### src/rtl/leading_one_pkg.sv
// Shared constants and the 4-bit priority-encode helper for the leading-one finder.
package leading_one_pkg;
  localparam int WIDTH = 9;
  localparam int IDX_W = 5;
  localparam logic [IDX_W-1:0] ZERO_CODE = 5'b11111;

  typedef struct packed {
    logic       vld;
    logic [1:0] idx;
  } enc4_t;

  // Position of the highest set bit in a nibble; vld is low for an empty nibble.
  function automatic enc4_t enc4(input logic [3:0] v);
    enc4_t r;
    r.vld = |v;
    if (v[3])      r.idx = 2'd3;
    else if (v[2]) r.idx = 2'd2;
    else if (v[1]) r.idx = 2'd1;
    else           r.idx = 2'd0;
    return r;
  endfunction
endpackage

### src/rtl/leading_one_enc.sv
// Combinational 9-bit leading-one encoder: bit 8 wins outright, then two nibble encoders.
module leading_one_enc
  import leading_one_pkg::*;
(
  input  logic [WIDTH-1:0] a,
  output logic [IDX_W-1:0] index
);
  enc4_t hi, lo;

  always_comb begin
    hi = enc4(a[7:4]);
    lo = enc4(a[3:0]);
    if (a[8])        index = 5'd8;
    else if (hi.vld) index = {3'b001, hi.idx};
    else if (lo.vld) index = {3'b000, lo.idx};
    else             index = ZERO_CODE;
  end
endmodule

### src/rtl/leading_one.sv
// Leading-one finder: combinational index plus a registered copy and an all-zero flag.
module leading_one #(
  parameter int                WIDTH     = leading_one_pkg::WIDTH,
  parameter int                IDX_W     = leading_one_pkg::IDX_W,
  parameter logic [IDX_W-1:0]  ZERO_CODE = leading_one_pkg::ZERO_CODE
) (
  input  logic             clk,
  input  logic             rst,
  input  logic [WIDTH-1:0] a,
  output logic [IDX_W-1:0] index,
  output logic [IDX_W-1:0] index_q,
  output logic             zero_q
);
  logic [IDX_W-1:0] index_d;
  logic             zero_d;

  leading_one_enc u_enc (
    .a     (a),
    .index (index)
  );

  assign index_d = index;
  assign zero_d  = (a == '0);

  // Reset state reports "empty" so downstream sees a consistent no-one code.
  always_ff @(posedge clk or posedge rst) begin
    if (rst) begin
      index_q <= ZERO_CODE;
      zero_q  <= 1'b1;
    end else begin
      index_q <= index_d;
      zero_q  <= zero_d;
    end
  end
endmodule

### config.mk
export PLATFORM = asap7
export DESIGN_NAME = leading_one
export DESIGN_NICKNAME = d
export VERILOG_FILES = /design/src/rtl/leading_one_pkg.sv /design/src/rtl/leading_one_enc.sv /design/src/rtl/leading_one.sv
export SDC_FILE = /design/constraint.sdc
export NUM_CORES = 1
export LEC_CHECK = 0
export BUFFER_PORTS_ARGS = -buffer_cell BUFx4_ASAP7_75t_R
export CAP_MARGIN = 20
export CORE_AREA = 1 1 5.1 5.3
export CORNER = TC
export DETAILED_ROUTE_END_ITERATION = 12
export DIE_AREA = 0 0 6.1 6.3
export PLACE_DENSITY = 0.53
export RECOVER_POWER = 25
export SLEW_MARGIN = 15
export SYNTH_ARGS = -nofsm -noshare
export SYNTH_HDL_FRONTEND = slang
export SYNTH_SLANG_ARGS = --single-unit
export TNS_END_PERCENT = 20
### constraint.sdc
# times in ps, capacitances in fF
create_clock -name clk -period 165 [get_ports clk]
set_clock_uncertainty 5 [all_clocks]
set_input_delay 16.5 -clock clk [delete_from_list [all_inputs] [get_ports clk]]
set_output_delay 16.5 -clock clk [all_outputs]
set_load 2 [all_outputs]
### asap7_excerpts/config.mk
# From asap7/config.mk (excerpt)
# A value set with ?= is a default, which the design's own settings replace.
export DONT_USE_CELLS          = *x1p*_ASAP7* *xp*_ASAP7*
export DONT_USE_CELLS          += SDF* ICG*
export MIN_ROUTING_LAYER       ?= M2
export MIN_CLK_ROUTING_LAYER   ?= M4
export MAX_ROUTING_LAYER       ?= M7
### asap7_excerpts/tech.lef
# From asap7/lef/asap7_tech_1x_201209.lef (excerpt)
LAYER M2
  TYPE ROUTING ;
  DIRECTION HORIZONTAL ;
  WIDTH 0.018 ;
  PITCH 0.045 0.036 ;
END M2
LAYER M3
  TYPE ROUTING ;
  DIRECTION VERTICAL ;
  PITCH 0.036 ;
  WIDTH 0.018 ;
END M3
LAYER M4
  TYPE ROUTING ;
  DIRECTION HORIZONTAL ;
  PITCH 0.048 ;
  WIDTH 0.024 ;
END M4
LAYER M5
  TYPE ROUTING ;
  DIRECTION VERTICAL ;
  PITCH 0.048 ;
  WIDTH 0.024 ;
END M5
LAYER M6
  TYPE ROUTING ;
  DIRECTION HORIZONTAL ;
  PITCH 0.064 ;
  WIDTH 0.032 ;
END M6
LAYER M7
  TYPE ROUTING ;
  DIRECTION VERTICAL ;
  PITCH 0.064 ;
  WIDTH 0.032 ;
  TYPE ROUTING ;
  DIRECTION VERTICAL ;
END M7
# From asap7/lef/asap7sc7p5t_28_R_1x_220121a.lef (excerpt)
SITE asap7sc7p5t
  CLASS CORE ;
  SIZE 0.054 BY 0.270 ;
END asap7sc7p5t
### asap7_excerpts/setRC.tcl
# From asap7/setRC.tcl (excerpt)
# Resistance in kohm and capacitance in fF, per um of wire. Final timing uses extracted values instead.
set_layer_rc -layer M2 -resistance 4.62311E-02 -capacitance 1.84542E-01
set_layer_rc -layer M3 -resistance 3.63251E-02 -capacitance 1.53955E-01
set_layer_rc -layer M4 -resistance 2.03083E-02 -capacitance 1.89434E-01
set_layer_rc -layer M5 -resistance 1.93005E-02 -capacitance 1.71593E-01
set_layer_rc -layer M6 -resistance 1.18619E-02 -capacitance 1.76146E-01
set_layer_rc -layer M7 -resistance 1.25311E-02 -capacitance 1.47030E-01
set_wire_rc -signal -resistance 3.23151E-02 -capacitance 1.73323E-01
set_wire_rc -clock -resistance 5.13971E-02 -capacitance 1.44549E-01
### asap7_excerpts/cells.lib
/* An excerpt, not the whole library; the values are those that the flow read. It holds, for a
   selection of cell families, the type with the most total area after synthesis of the first run.
   It also covers part of the worst setup path after layout of the first run. Some of that path's
   arcs have their delay table, with only the index points near the path's slews and loads. Further
   tables are examples, with their first few index points only. Units and nominal conditions, the
   same in each file, are given once. Everything else is left out. */
/* asap7/lib/NLDM/asap7sc7p5t_AO_RVT_TT_nldm_211120.lib.gz */
library (asap7sc7p5t_AO_RVT_TT_nldm_211120) {
  delay_model : table_lookup;
  capacitive_load_unit (1,ff);
  leakage_power_unit : "1pW";
  time_unit : "1ps";
  voltage_unit : "1V";
  input_threshold_pct_fall : 50;
  input_threshold_pct_rise : 50;
  nom_temperature : 25;
  nom_voltage : 0.7;
  output_threshold_pct_fall : 50;
  output_threshold_pct_rise : 50;
  slew_lower_threshold_pct_fall : 10;
  slew_lower_threshold_pct_rise : 10;
  slew_upper_threshold_pct_fall : 90;
  slew_upper_threshold_pct_rise : 90;
  operating_conditions (PVT_0P7V_25C) {
    process : 1;
    temperature : 25;
    voltage : 0.7;
  }
  cell (AOI21x1_ASAP7_75t_R) {
    area : 0.11664;
    leakage_power () {
      value : 126.959;
    }
    pin (Y) {
      direction : output;
      function : "(!A1 * !B) + (!A2 * !B)";
      max_capacitance : 23.04;
    }
    pin (A1) {
      direction : input;
      capacitance : 1.11252;
    }
    pin (A2) {
      direction : input;
      capacitance : 0.963289;
    }
    pin (B) {
      direction : input;
      capacitance : 1.13437;
    }
  }
}
/* asap7/lib/NLDM/asap7sc7p5t_INVBUF_RVT_TT_nldm_220122.lib.gz */
library (asap7sc7p5t_INVBUF_RVT_TT_nldm_211120) {
  lu_table_template (delay_template_7x7_x1) {
    variable_1 : input_net_transition;
    variable_2 : total_output_net_capacitance;
  }
  power_lut_template (power_template_7x7_x1) {
    variable_1 : input_transition_time;
    variable_2 : total_output_net_capacitance;
  }
  cell (BUFx6f_ASAP7_75t_R) {
    area : 0.1458;
    pin (Y) {
      direction : output;
      function : "A";
      max_capacitance : 184.32;
      timing () {
        related_pin : "A";
        timing_sense : positive_unate;
        timing_type : combinational;
        cell_rise (delay_template_7x7_x1) {
          index_1 ("10, 20");
          index_2 ("2.88, 5.76, 11.52");
          values ( \
            "16.4199, 18.8364, 23.095", \
            "19.7255, 22.1322, 26.3731" \
          );
        }
        cell_fall (delay_template_7x7_x1) {
          index_1 ("5, 10, 20");
          index_2 ("2.88, 5.76");
          values ( \
            "15.8558, 18.1043", \
            "17.6858, 19.9362", \
            "21.2604, 23.4789" \
          );
        }
      }
    }
    pin (A) {
      direction : input;
      capacitance : 1.20287;
    }
  }
  cell (INVx1_ASAP7_75t_R) {
    area : 0.04374;
    leakage_power () {
      value : 51.1588;
    }
    pin (Y) {
      direction : output;
      function : "!A";
      max_capacitance : 46.08;
      internal_power () {
        related_pin : "A";
        rise_power (power_template_7x7_x1) {
          index_1 ("5, 10");
          index_2 ("0.72, 1.44");
          values ( \
            "0.121576, 0.124757", \
            "0.116237, 0.119238" \
          );
        }
      }
    }
    pin (A) {
      direction : input;
      capacitance : 0.619928;
    }
  }
  cell (INVx2_ASAP7_75t_R) {
    area : 0.05832;
    pin (Y) {
      direction : output;
      function : "!A";
      max_capacitance : 92.16;
      timing () {
        related_pin : "A";
        timing_sense : negative_unate;
        timing_type : combinational;
        cell_rise (delay_template_7x7_x1) {
          index_1 ("10, 20, 40");
          index_2 ("1.44, 2.88");
          values ( \
            "8.27935, 11.1874", \
            "11.0707, 14.8192", \
            "14.8689, 20.0835" \
          );
        }
      }
    }
    pin (A) {
      direction : input;
      capacitance : 1.19281;
    }
  }
}
/* asap7/lib/NLDM/asap7sc7p5t_SEQ_RVT_TT_nldm_220123.lib */
library (asap7sc7p5t_SEQ_RVT_TT_nldm_220123) {
  power_lut_template (passive_power_template_7x1) {
    variable_1 : input_transition_time;
  }
  cell (DFFASRHQNx1_ASAP7_75t_R) {
    area : 0.37908;
    leakage_power () {
      value : 288.555;
    }
    pin (QN) {
      direction : output;
      function : "IQN";
      max_capacitance : 46.08;
    }
    pin (CLK) {
      direction : input;
      capacitance : 0.462899;
      internal_power () {
        when : "(!D * !RESETN * !SETN * !QN)";
        rise_power (passive_power_template_7x1) {
          index_1 ("5, 10");
          values ( \
            "0.267014, 0.264108" \
          );
        }
      }
    }
    pin (D) {
      direction : input;
      capacitance : 0.561679;
    }
    pin (RESETN) {
      direction : input;
      capacitance : 0.73979;
    }
    pin (SETN) {
      direction : input;
      capacitance : 1.07945;
    }
    ff (IQN,IQNN) {
      clear : "!SETN";
      clocked_on : "CLK";
      next_state : "!D";
      preset : "!RESETN";
    }
  }
}
/* asap7/lib/NLDM/asap7sc7p5t_SIMPLE_RVT_TT_nldm_211120.lib.gz */
library (asap7sc7p5t_SIMPLE_RVT_TT_nldm_211120) {
  lu_table_template (delay_template_7x7_x1) {
    variable_1 : input_net_transition;
    variable_2 : total_output_net_capacitance;
  }
  cell (NOR2x1_ASAP7_75t_R) {
    area : 0.08748;
    leakage_power () {
      value : 82.0628;
    }
    pin (Y) {
      direction : output;
      function : "(!A * !B)";
      max_capacitance : 46.08;
    }
    pin (A) {
      direction : input;
      capacitance : 1.00136;
    }
    pin (B) {
      direction : input;
      capacitance : 1.01718;
    }
  }
  cell (OR3x1_ASAP7_75t_R) {
    area : 0.08748;
    pin (Y) {
      direction : output;
      function : "(A) + (B) + (C)";
      max_capacitance : 46.08;
      timing () {
        related_pin : "C";
        timing_sense : positive_unate;
        timing_type : combinational;
        cell_fall (delay_template_7x7_x1) {
          index_1 ("10, 20");
          index_2 ("0.72, 1.44, 2.88");
          values ( \
            "29.074, 32.6708, 38.621", \
            "31.1625, 34.7543, 40.6799" \
          );
        }
      }
    }
    pin (A) {
      direction : input;
      capacitance : 0.591509;
    }
    pin (B) {
      direction : input;
      capacitance : 0.553062;
    }
    pin (C) {
      direction : input;
      capacitance : 0.553348;
    }
  }
  cell (OR4x2_ASAP7_75t_R) {
    area : 0.11664;
    leakage_power () {
      value : 141.882;
    }
    pin (Y) {
      direction : output;
      function : "(A) + (B) + (C) + (D)";
      max_capacitance : 92.16;
      timing () {
        related_pin : "D";
        timing_sense : positive_unate;
        timing_type : combinational;
        cell_fall (delay_template_7x7_x1) {
          index_1 ("5, 10, 20");
          index_2 ("1.44, 2.88");
          values ( \
            "45.4296, 50.1401", \
            "46.4845, 51.2015", \
            "48.3462, 53.0483" \
          );
        }
      }
    }
    pin (A) {
      direction : input;
      capacitance : 0.594252;
    }
    pin (B) {
      direction : input;
      capacitance : 0.551577;
    }
    pin (C) {
      direction : input;
      capacitance : 0.548324;
    }
    pin (D) {
      direction : input;
      capacitance : 0.565738;
    }
  }
}
======== Use of the excerpt's cells after synthesis of the first run ========
instances and area
  cell type        number  total area (sq um)
  DFFASRHQNx1      5       1.895
  INVx1            12      0.525
  AOI21x1          2       0.233
  OR4x2            2       0.233
  NOR2x1           2       0.175
  OR3x1            2       0.175
  INVx2            1       0.058
  other types (6)  8       0.802
  all cells        34      4.097

======== Worst setup path after layout of the first run, arc by arc ========
Loads are pin plus wire capacitance. Wire resistance can move a delay away from a plain table lookup.
launch
  kind .................................... input-to-output
  input arrival ........................... 16.5 ps
arc by arc
  cell type  arc   edge in and out  wire delay to the input (ps)  input transition (ps)  output load (fF)  arc delay (ps)  output arrival (ps)
  BUFx6f     A->Y  fall->fall       0.1                           0.4                    1.28              12.9            29.6
  OR4x2      D->Y  fall->fall       0.1                           6.1                    2.14              47.8            77.5
  OR3x1      C->Y  fall->fall       0.3                           19.9                   1.31              34.0            111.8
  INVx2      A->Y  fall->rise       0.1                           16.1                   1.92              11.0            122.9
  BUFx6f     A->Y  rise->rise       0.2                           12.8                   2.13              16.7            139.8
at the end point
  arrival ................................. 140.0 ps
  required time ........................... 143.5 ps
  setup slack ............................. 3.5 ps

==> run_results.csv, run 1 <==
group,metric,value,unit
power_and_ir_drop,power.share.switching,27.9,%
synthesis,ys.flop_type,"DFFASRHQNx1",
layout,largest_registers,"index_q (5)",
routing,m2_length,23,um
synthesis,ys_top_cells_by_area,"DFFASRHQNx1 46%, INVx1 13%, AOI21x1 5.7%",
routing,vias_per_cell,3.93,
floorplanning,fp.dieH,6.30,um
power_and_ir_drop,internal_power,0.0000696,W
floorplanning,start_util,25.0,%
layout,final_layout_size_suffix_gt1_share,54.4,%
floorplanning,dieArea,38.4,um2
synthesis,yosys.area.top_type,"DFFASRHQNx1",
power_and_ir_drop,leakage,6.72,nW
power_and_ir_drop,pwr-share-clk,39.6,%
cts,clock_path_buffers,2,
synthesis,synth-seq-area-share,46.3,%
synthesis,synth.top_cell.area_share,46.3,%
place,preCtsSetupSlack,-13.6,ps
grt,grt_pass1_wl,148,um
synthesis,synthCells,34,
floorplanning,core_area,16.4,um2
timing,rsz0062_at_grt,"true",
power_and_ir_drop,power_density,11600,mW/mm2
synthesis,yosysMostFrequentCell,"INVx1",
cts,cts.sink_count,5,
grt,grt_max_degree,6,
synthesis,synth_common_cells,"12 x INVx1, 5 x DFFASRHQNx1",
floorplanning,die_x,6.10,um
routing,drtIter0Drc,1,
routing,drcViolationCount,0,
synthesis,async_reset_ff_share,100,%
floorplanning,ios,22,
synthesis,yosys_warnings,1,
place,routabilityCongestion,0.466,
routing,num_vias,385,
critical_path,path_class,"in2out",
layout,nNetsFinal,80,
place,io_buffers,21,
grt,gr-total-overflow,0,
power_and_ir_drop,ir_worst_vdd,0.00263,V
synthesis,syn-cell-area,4.10,um2
timing,hold_viol_final,0,
synthesis,avgSynthCellArea,0.121,um2
synthesis,synth-seq-cells,5,
layout,syn2layout_area_growth,102,%
timing,relSlewSlack,82.1,%
timing,finalCritPeriodShare,97.9,%
cts,numCtsBuffers,3,
cts,cts_tree,"built",
cts,htreeDepth,1,
place,placed_cells,92,
min_path,hold_class,"in2reg",
routing,drt_pass1_iterations,2,
critical_path,endpoint_kind,"output pin",
layout,antenna_cells,0,
run,drv_cap,0,
layout,multiInputGateArea,1.43,um2
routing,wirelength,85,um
critical_path,critical_path.max_fanout,3,
power_and_ir_drop,power_frac_comb,30.9,%
timing,finalSetupViolCount,0,
power_and_ir_drop,p_seq_share,29.5,%
cts,cts-root-buf,"BUFx2",
run_status,status,"completed",
timing,fmax,6190,MHz
layout,regArea,1.90,um2
grt,grt_pass1_vias,398,
timing,slew_violations,0,
routing,m4_length,13,um
place,hpwl,81.4,um
timing,fin_ws,3.55,ps
routing,m3RoutedLength,38,um
synthesis,ys_types,13,
power_and_ir_drop,power_switching,0.0000270,W
timing,fin_tns_setup,0,ps
grt,grt_usage,3.24,%
timing,worst_pin_slew,57.2,ps
routing,route.detailed.wl_per_inst,0.867,um
routing,highest_layer,"M5",
routing,final_antenna_net_count,0,
cts,cts.clk_slew.worst_paths,12,ps
layout,regMostFlops,"index_q",
critical_path,critical_path_arrival,140,ps
critical_path,crit_required,144,ps
critical_path,cp-start-kind,"input port",
layout,largest_reg_flops,5,
floorplanning,rows,15,
timing,period_minus_slack,161,ps
layout,post_layout_nonfiller_instances,98,
layout,fillCellCount,101,
[layout by cell type, fill, tap and decap left out, drive strengths merged]
cell       synthesis  routed
OR3                2       2
NOR2               2       2
OAI21              1       1
TIEHI              1       5
AOI21              2       2
OA211              1       1
INV               13      13
AOI221             1       1
BUF                2      32
DFFASRHQN          5       5
OR4                2       2
AO21               2       2
[timing repair]
action,CTS,global route
hold endpoints to repair,7,0
pin swaps,6,3
gates resized for setup,14,2
setup buffers,0,0
gates cloned,0,0
endpoints found under the setup margin,4,2
hold buffers,2,0
[routing by layer]
metal / GRT usage (%) / up-vias
M6: 0 / 0
M3: 6.27 / 24
M1: - / 164
M5: 3.16 / 0
M7: 0 / -
M2: 4.43 / 186
M4: 2.18 / 11
[critical path, stage by stage]
cell and delay, ps:
BUFx6f 13, OR4x2 48, OR3x1 34, INVx2 11, BUFx6f 17
[power by group through the flow]
stage                     combinational (W)  sequential [W]  clock (W)
after global routing              0.0000313       0.0000285  0.0000407
after global placement            0.0000280       0.0000289          0
after floorplan                   0.0000101       0.0000289          0
final                             0.0000298       0.0000285  0.0000383
after detailed placement          0.0000281       0.0000289          0
after CTS                         0.0000297       0.0000285  0.0000391
[worst paths after layout]
| path | startpoint | to | slack [ps] | depth (start not counted) |
|---|---|---|---|---|
| setup / recovery | a[7] | index[4] | 4 | 5 |
| hold / removal | a[4] | index_q[1]$_DFF_PP1_ | 4 | 3 |
| max in group asynchronous | rst | index_q[4]$_DFF_PP1_ | 108 | 3 |
| min in group asynchronous | rst | index_q[1]$_DFF_PP1_ | 14 | 3 |
[cell families after synthesis]
kind of cell / after synthesis / synth area share [%]
buf+inv: 15 / 17.8
simple gates: 6 / 14.2
other cells: 1 / 1.07
compound gates: 7 / 20.6
flops: 5 / 46.3
[stage by stage]
step                area (um2)  hold slack, ps  util [%]  power [W]
detailed placement        7.58            35.7      46.2  0.0000570
global placement          7.58            35.2      46.2  0.0000569
finish                    8.30            3.83      50.6  0.0000966
floorplan                 4.27            12.4         -  0.0000390
global route              8.30            3.14      50.6   0.000101
CTS                       8.24            3.48      50.2  0.0000972
[area by class of cell]
class | count | share of cell area [%]
Tap cell | 30 | 10.5
Multi-Input combinational cell | 13 | 17.2
Sequential cell | 5 | 22.8
Clock buffer | 4 | 3.51
Inverter | 13 | 7.21
Timing Repair Buffer | 28 | 36.0
Tie cell | 5 | 2.64
Note: power is estimated with default switching activity, not from simulation.
==> run 2, diff against run 1 <==
- PLACE_DENSITY: 0.53 -> 0.57
- SLEW_MARGIN: 15 -> 30
- SYNTH_HIERARCHICAL: default -> 1
- SYNTH_MINIMUM_KEEP_SIZE: default -> 0
==> run_results.csv, run 2 <==
group,metric,value,unit
layout,layout_commonest_cell,"INVx1",
critical_path,crit_chain,"BUFx4f, INVx2, OA211x2, OR3x1, AOI21x1, BUFx4f",
critical_path,endpoint_kind,"output pin",
critical_path,path_class,"in2out",
place,io_buffers,21,
synthesis,synth.top_cell.area_share,47.6,%
layout,regMostFlops,"index_q",
synthesis,synth_common_cells,"13 x INVx1, 6 x DFFASRHQNx1, 3 x OR3x1, 3 x OR4x1",
timing,finalSetupViolCount,0,
power_and_ir_drop,ir_worst_vdd,0.00258,V
floorplanning,dieArea,38.4,um2
layout,nNetsFinal,86,
layout,largest_registers,"index_q (5), zero_q (1)",
floorplanning,die_x,6.10,um
timing,period_minus_slack,162,ps
critical_path,cp-start-kind,"input port",
layout,regArea,2.27,um2
grt,grt_max_degree,7,
place,routabilityCongestion,0.462,
synthesis,yosys_warnings,33,
timing,finalCritPeriodShare,98.0,%
synthesis,yosysMostFrequentCell,"INVx1",
critical_path,crit_required,144,ps
run_status,status,"completed",
timing,hold_slack,0.726,ps
critical_path,slowest_delay,35,ps
power_and_ir_drop,total_power,0.0000955,W
floorplanning,fp.dieH,6.30,um
layout,layout.cells.most_common_list,"11 x INVx1, 10 x BUFx4f, 10 x BUFx4, 6 x DFFASRHQNx1, 6 x TIEHIx1",
critical_path,critical_path_arrival,140,ps
floorplanning,ios,22,
synthesis,ys_types,14,
power_and_ir_drop,power_density,10700,mW/mm2
routing,vias_per_cell,4.10,
grt,grt_usage,3.59,%
cts,cts_tree,"built",
cts,cts.clk_slew.worst_paths,11,ps
place,hpwl,83,um
timing,fmax,6180,MHz
min_path,hold_class,"in2async",
routing,wirelength,91,um
cts,postCtsSetupRepairBufs,0,
synthesis,avgSynthCellArea,0.126,um2
synthesis,synth-seq-area-share,47.6,%
timing,slew_violations,0,
cts,clock_path_buffers,2,
routing,num_vias,422,
cts,cts-root-buf,"BUFx2",
timing,rsz0062_at_grt,"true",
timing,fin_tns_setup,0,ps
layout,antenna_cells,0,
synthesis,async_reset_ff_share,100,%
timing,worst_pin_slew,65.7,ps
layout,fillCellCount,104,
synthesis,ys_top_cells_by_area,"DFFASRHQNx1 48%, INVx1 12%, OR4x1 6.4%",
floorplanning,start_util,29.2,%
grt,gr-total-overflow,0,
synthesis,syn-cell-area,4.78,um2
floorplanning,core_area,16.4,um2
cts,cts.sink_count,6,
grt,grt_pass1_vias,460,
synthesis,ys.flop_type,"DFFASRHQNx1",
routing,final_antenna_net_count,0,
run,drv_cap,0,
routing,drt_pass1_iterations,2,
layout,design_area,8.97,um2
place,postPlaceCellArea,8.46,um2
floorplanning,rows,15,
grt,grt_pass1_wl,171,um
power_and_ir_drop,leakage,6.82,nW
critical_path,critical_path.max_fanout,4,
cts,numCtsBuffers,3,
synthesis,synth-seq-cells,6,
critical_path,crit_path_top_delay_cell,"OA211x2",
routing,drtIter0Drc,6,
timing,hold_viol_final,0,
layout,final_layout_size_suffix_gt1_share,47.9,%
layout,syn2layout_area_growth,87.5,%
synthesis,yosys.area.top_type,"DFFASRHQNx1",
layout,multiInputGateArea,1.84,um2
timing,relSlewSlack,79.5,%
routing,route.detailed.wl_per_inst,0.883,um
synthesis,synthCells,38,
critical_path,cpMostUsedCell,"BUFx4f",
routing,drcViolationCount,0,
cts,htreeDepth,1,
layout,largest_reg_flops,5,
run 2: cell types whose count changed after synthesis:
cell,delta
OR4x2,-2
OR4x1,+3
OR2x2,+1
BUFx2,-2
INVx1,+1
NOR3x1,+1
OR3x1,+1
DFFASRHQNx1,+1
run 2: power by group:
part	internal, W	switching, W	leakage (nW)
clock	0.0000184	0.0000136	0.205
sequential	0.0000319	0.000000511	0.979
combinational	0.0000172	0.0000140	5.64
run 2: repair_timing:
| item | 4_1_cts | 5_1_grt |
|---|---|---|
| endpoints found under the hold margin | 1 | 0 |
| gates resized for setup | 14 | 0 |
| pin swaps | 6 | 3 |
| hold buffers | 1 | 0 |
| endpoints found under the setup margin | 4 | 4 |
run 2: kinds of logic (layout without fill, tap and decap cells):
kind of cell | count (synthesis) | in the layout | synth area share, %
flip-flops | 6 | 6 | 47.6
other | 1 | 6 | 0.915
AO/OA/AOI/OAI | 7 | 7 | 17.7
AND/OR/NAND/NOR | 10 | 10 | 20.7
buffers and inverters | 14 | 44 | 13.1
run 2: critical path, delay by kind of cell:
kind,cells,cell delay [ps]
AO/OA/AOI/OAI,2,51
buffers and inverters,3,42
AND/OR/NAND/NOR,1,29
run 2: layer usage:
layer / track usage (%) / up-vias / wire length [um]
M1: - / 183 / -
M2: 5.49 / 197 / 27
M3: 6.67 / 29 / 41
M4: 2.18 / 13 / 14
M5: 3.48 / 0 / 8
M6: 0 / 0 / 0
M7: 0 / - / 0
run 2: path summary, 6_finish.rpt:
| path | from | slack, ps | cells past startpoint | end |
|---|---|---|---|---|
| hold / removal | rst | 0.7 | 2 | index_q[0]$_DFF_PP1_ |
| min in group clk | a[1] | 4 | 3 | zero_q$_DFF_PP1_ |
| max in group asynchronous | rst | 120 | 2 | index_q[3]$_DFF_PP1_ |
| setup / recovery | a[2] | 3 | 6 | index[1] |
run 2: final cells by class:
class	count	share of cell area [%]
multi-input combinational	17	20.5
timing repair buffer	27	31.7
tap	30	9.76
inverter	14	7.32
sequential	6	25.4
tie	6	2.93
clock buffer	3	2.44
run 2: stage by stage:
stage          setup slack [ps]  std cells  util (%)
2_1_floorplan              26.5         43         -
3_3_place_gp              -14.3         99      51.6
3_5_place_dp              -14.9         99      51.6
4_1_cts                    1.54        103      54.7
5_1_grt                  -0.919        103      54.7
6_report                   3.30        103      54.7
==> run 3, diff against run 2 <==
--- a/constraint.sdc
+++ b/constraint.sdc
@@ -4,3 +4,3 @@
 set_input_delay 16.5 -clock clk [delete_from_list [all_inputs] [get_ports clk]]
 set_output_delay 16.5 -clock clk [all_outputs]
-set_load 2 [all_outputs]
+set_load 10 [all_outputs]
==> run_results.csv, run 3 (synthesized netlist as in run 2, its figures left out) <==
group,metric,value,unit
power_and_ir_drop,leakage,8.33,nW
floorplanning,fp.dieH,6.30,um
critical_path,slowest_delay,45,ps
layout,layout_commonest_cell,"INVx1",
timing,slew_violations,0,
layout,regMostFlops,"index_q",
timing,rsz0062_at_grt,"true",
power_and_ir_drop,ir_worst_vdd,0.00294,V
place,hpwl,87,um
cts,cts.clk_slew.worst_paths,12,ps
grt,top_usage_layer,"M3",
place,routabilityCongestion,0.458,
critical_path,critical_path.max_fanout,3,
timing,finalSetupViolCount,2,
power_and_ir_drop,power_density,11700,mW/mm2
timing,fin_tns_setup,-1.22,ps
floorplanning,ios,22,
layout,nNetsFinal,89,
floorplanning,core_area,16.4,um2
timing,hold_viol_final,0,
critical_path,endpoint_kind,"output pin",
grt,gr-total-overflow,0,
cts,cts-root-buf,"BUFx2",
routing,wirelength,102,um
cts,clock_path_buffers,2,
routing,drtIter0Drc,1,
place,io_buffers,21,
layout,final_layout_size_suffix_gt1_share,50.0,%
run_status,status,"finished, violations left",
grt,grt_usage,3.93,%
layout,antenna_cells,0,
timing,relSlewSlack,79.4,%
routing,final_antenna_net_count,0,
routing,m3RoutedLength,52,um
routing,m4_length,12,um
floorplanning,dieArea,38.4,um2
cts,htreeDepth,1,
grt,grt_pass1_wl,189,um
layout,largest_registers,"index_q (5), zero_q (1)",
grt,grtUsagem3,8.14,%
routing,m2_length,31,um
cts,cts_tree,"built",
routing,num_vias,427,
grt,grtUsagem4,2.41,%
floorplanning,die_x,6.10,um
layout,largest_reg_flops,5,
layout,syn2layout_area_growth,106,%
critical_path,critical_path_arrival,144,ps
run_status,violations,"setup timing",
floorplanning,rows,15,
timing,period_minus_slack,166,ps
power_and_ir_drop,total_power,0.000115,W
timing,finalCritPeriodShare,100,%
critical_path,cp-start-kind,"input port",
critical_path,crit_required,144,ps
grt,grt_max_degree,7,
grt,m2_usage,6.00,%
cts,cts.sink_count,6,
layout,layout.cells.most_common_list,"11 x INVx1, 8 x BUFx4, 7 x BUFx3, 6 x DFFASRHQNx1, 6 x TIEHIx1",
routing,route.detailed.wl_per_inst,0.962,um
routing,drcViolationCount,0,
timing,worst_pin_slew,65.8,ps
run,drv_cap,0,
floorplanning,start_util,29.2,%
routing,drt_pass1_iterations,2,
critical_path,crit_chain,"BUFx12f, OR4x1, OR3x1, INVx2, BUFx6f",
critical_path,crit_path_top_delay_cell,"OR4x1",
cts,numCtsBuffers,3,
grt,grt_pass1_vias,458,
routing,vias_per_cell,4.03,
critical_path,path_class,"in2out",
timing,fmax,6030,MHz
min_path,hold_class,"in2reg",
timing,fin_ws,-0.716,ps
## run 3: cell types whose count changed in the layout (fill, tap and decap cells not counted)
cell     before  now
BUFx3         5    7
BUFx4        10    8
BUFx12f       0    3
INVx3         0    1
INVx2         3    1
BUFx4f       10    5
BUFx6f        1    5
INVx5         0    1
BUFx2         4    5
## run 3: worst paths after layout
| kind | startpoint | end | slack, ps | cells past startpoint |
|---|---|---|---|---|
| max | a[7] | index[4] | -0.7 | 5 |
| min | a[2] | zero_q$_DFF_PP1_ | 2 | 3 |
| max in group asynchronous | rst | index_q[3]$_DFF_PP1_ | 102 | 3 |
| min in group asynchronous | rst | index_q[1]$_DFF_PP1_ | 17 | 3 |
## run 3: where the power goes
part,switching [W],internal [W],total [W]
Sequential,0.000000499,0.0000319,0.0000324
Combinational,0.0000270,0.0000231,0.0000501
Clock,0.0000141,0.0000184,0.0000325
## run 3: layer usage
metal	share of wire, %	vias up
M1	-	189
M2	30	203
M3	51	26
M4	12	9
M5	4.9	0
M6	0	0
M7	0	-
## run 3: repair_timing
item | in CTS | in global routing
endpoints found under the hold margin | 1 | 3
hold buffers | 1 | 1
setup buffers | 0 | 0
pin swaps | 6 | 5
resized for setup | 25 | 0
endpoints found under the setup margin | 5 | 2
## run 3: final cells by class
| cell class | count | area (um2) |
|---|---|---|
| well taps | 30 | 0.875 |
| fillers | 107 | 6.55 |
| flip-flops and latches | 6 | 2.27 |
| inverters | 14 | 0.714 |
| tie cells | 6 | 0.262 |
| repair buffers | 30 | 3.67 |
| multi-input cells | 17 | 1.84 |
| clock buffers | 3 | 0.219 |
## run 3: per-stage QoR
step	util (%)	setup WS, ps	hold WS, ps	instance area [um2]	cells
finish	60.1	-0.716	2.48	9.86	106
global route	60.1	-3.54	2.19	9.86	106
detailed placement	53.1	-22.0	37.1	8.70	101
floorplan	-	-10.0	17.0	5.07	43
global placement	53.1	-21.9	36.9	8.70	101
CTS	59.6	-1.52	1.21	9.78	105
## run 3: critical path, delay by kind of cell
kind / cells / cell delay, ps
simple gates: 2 / 79
buf+inv: 3 / 47
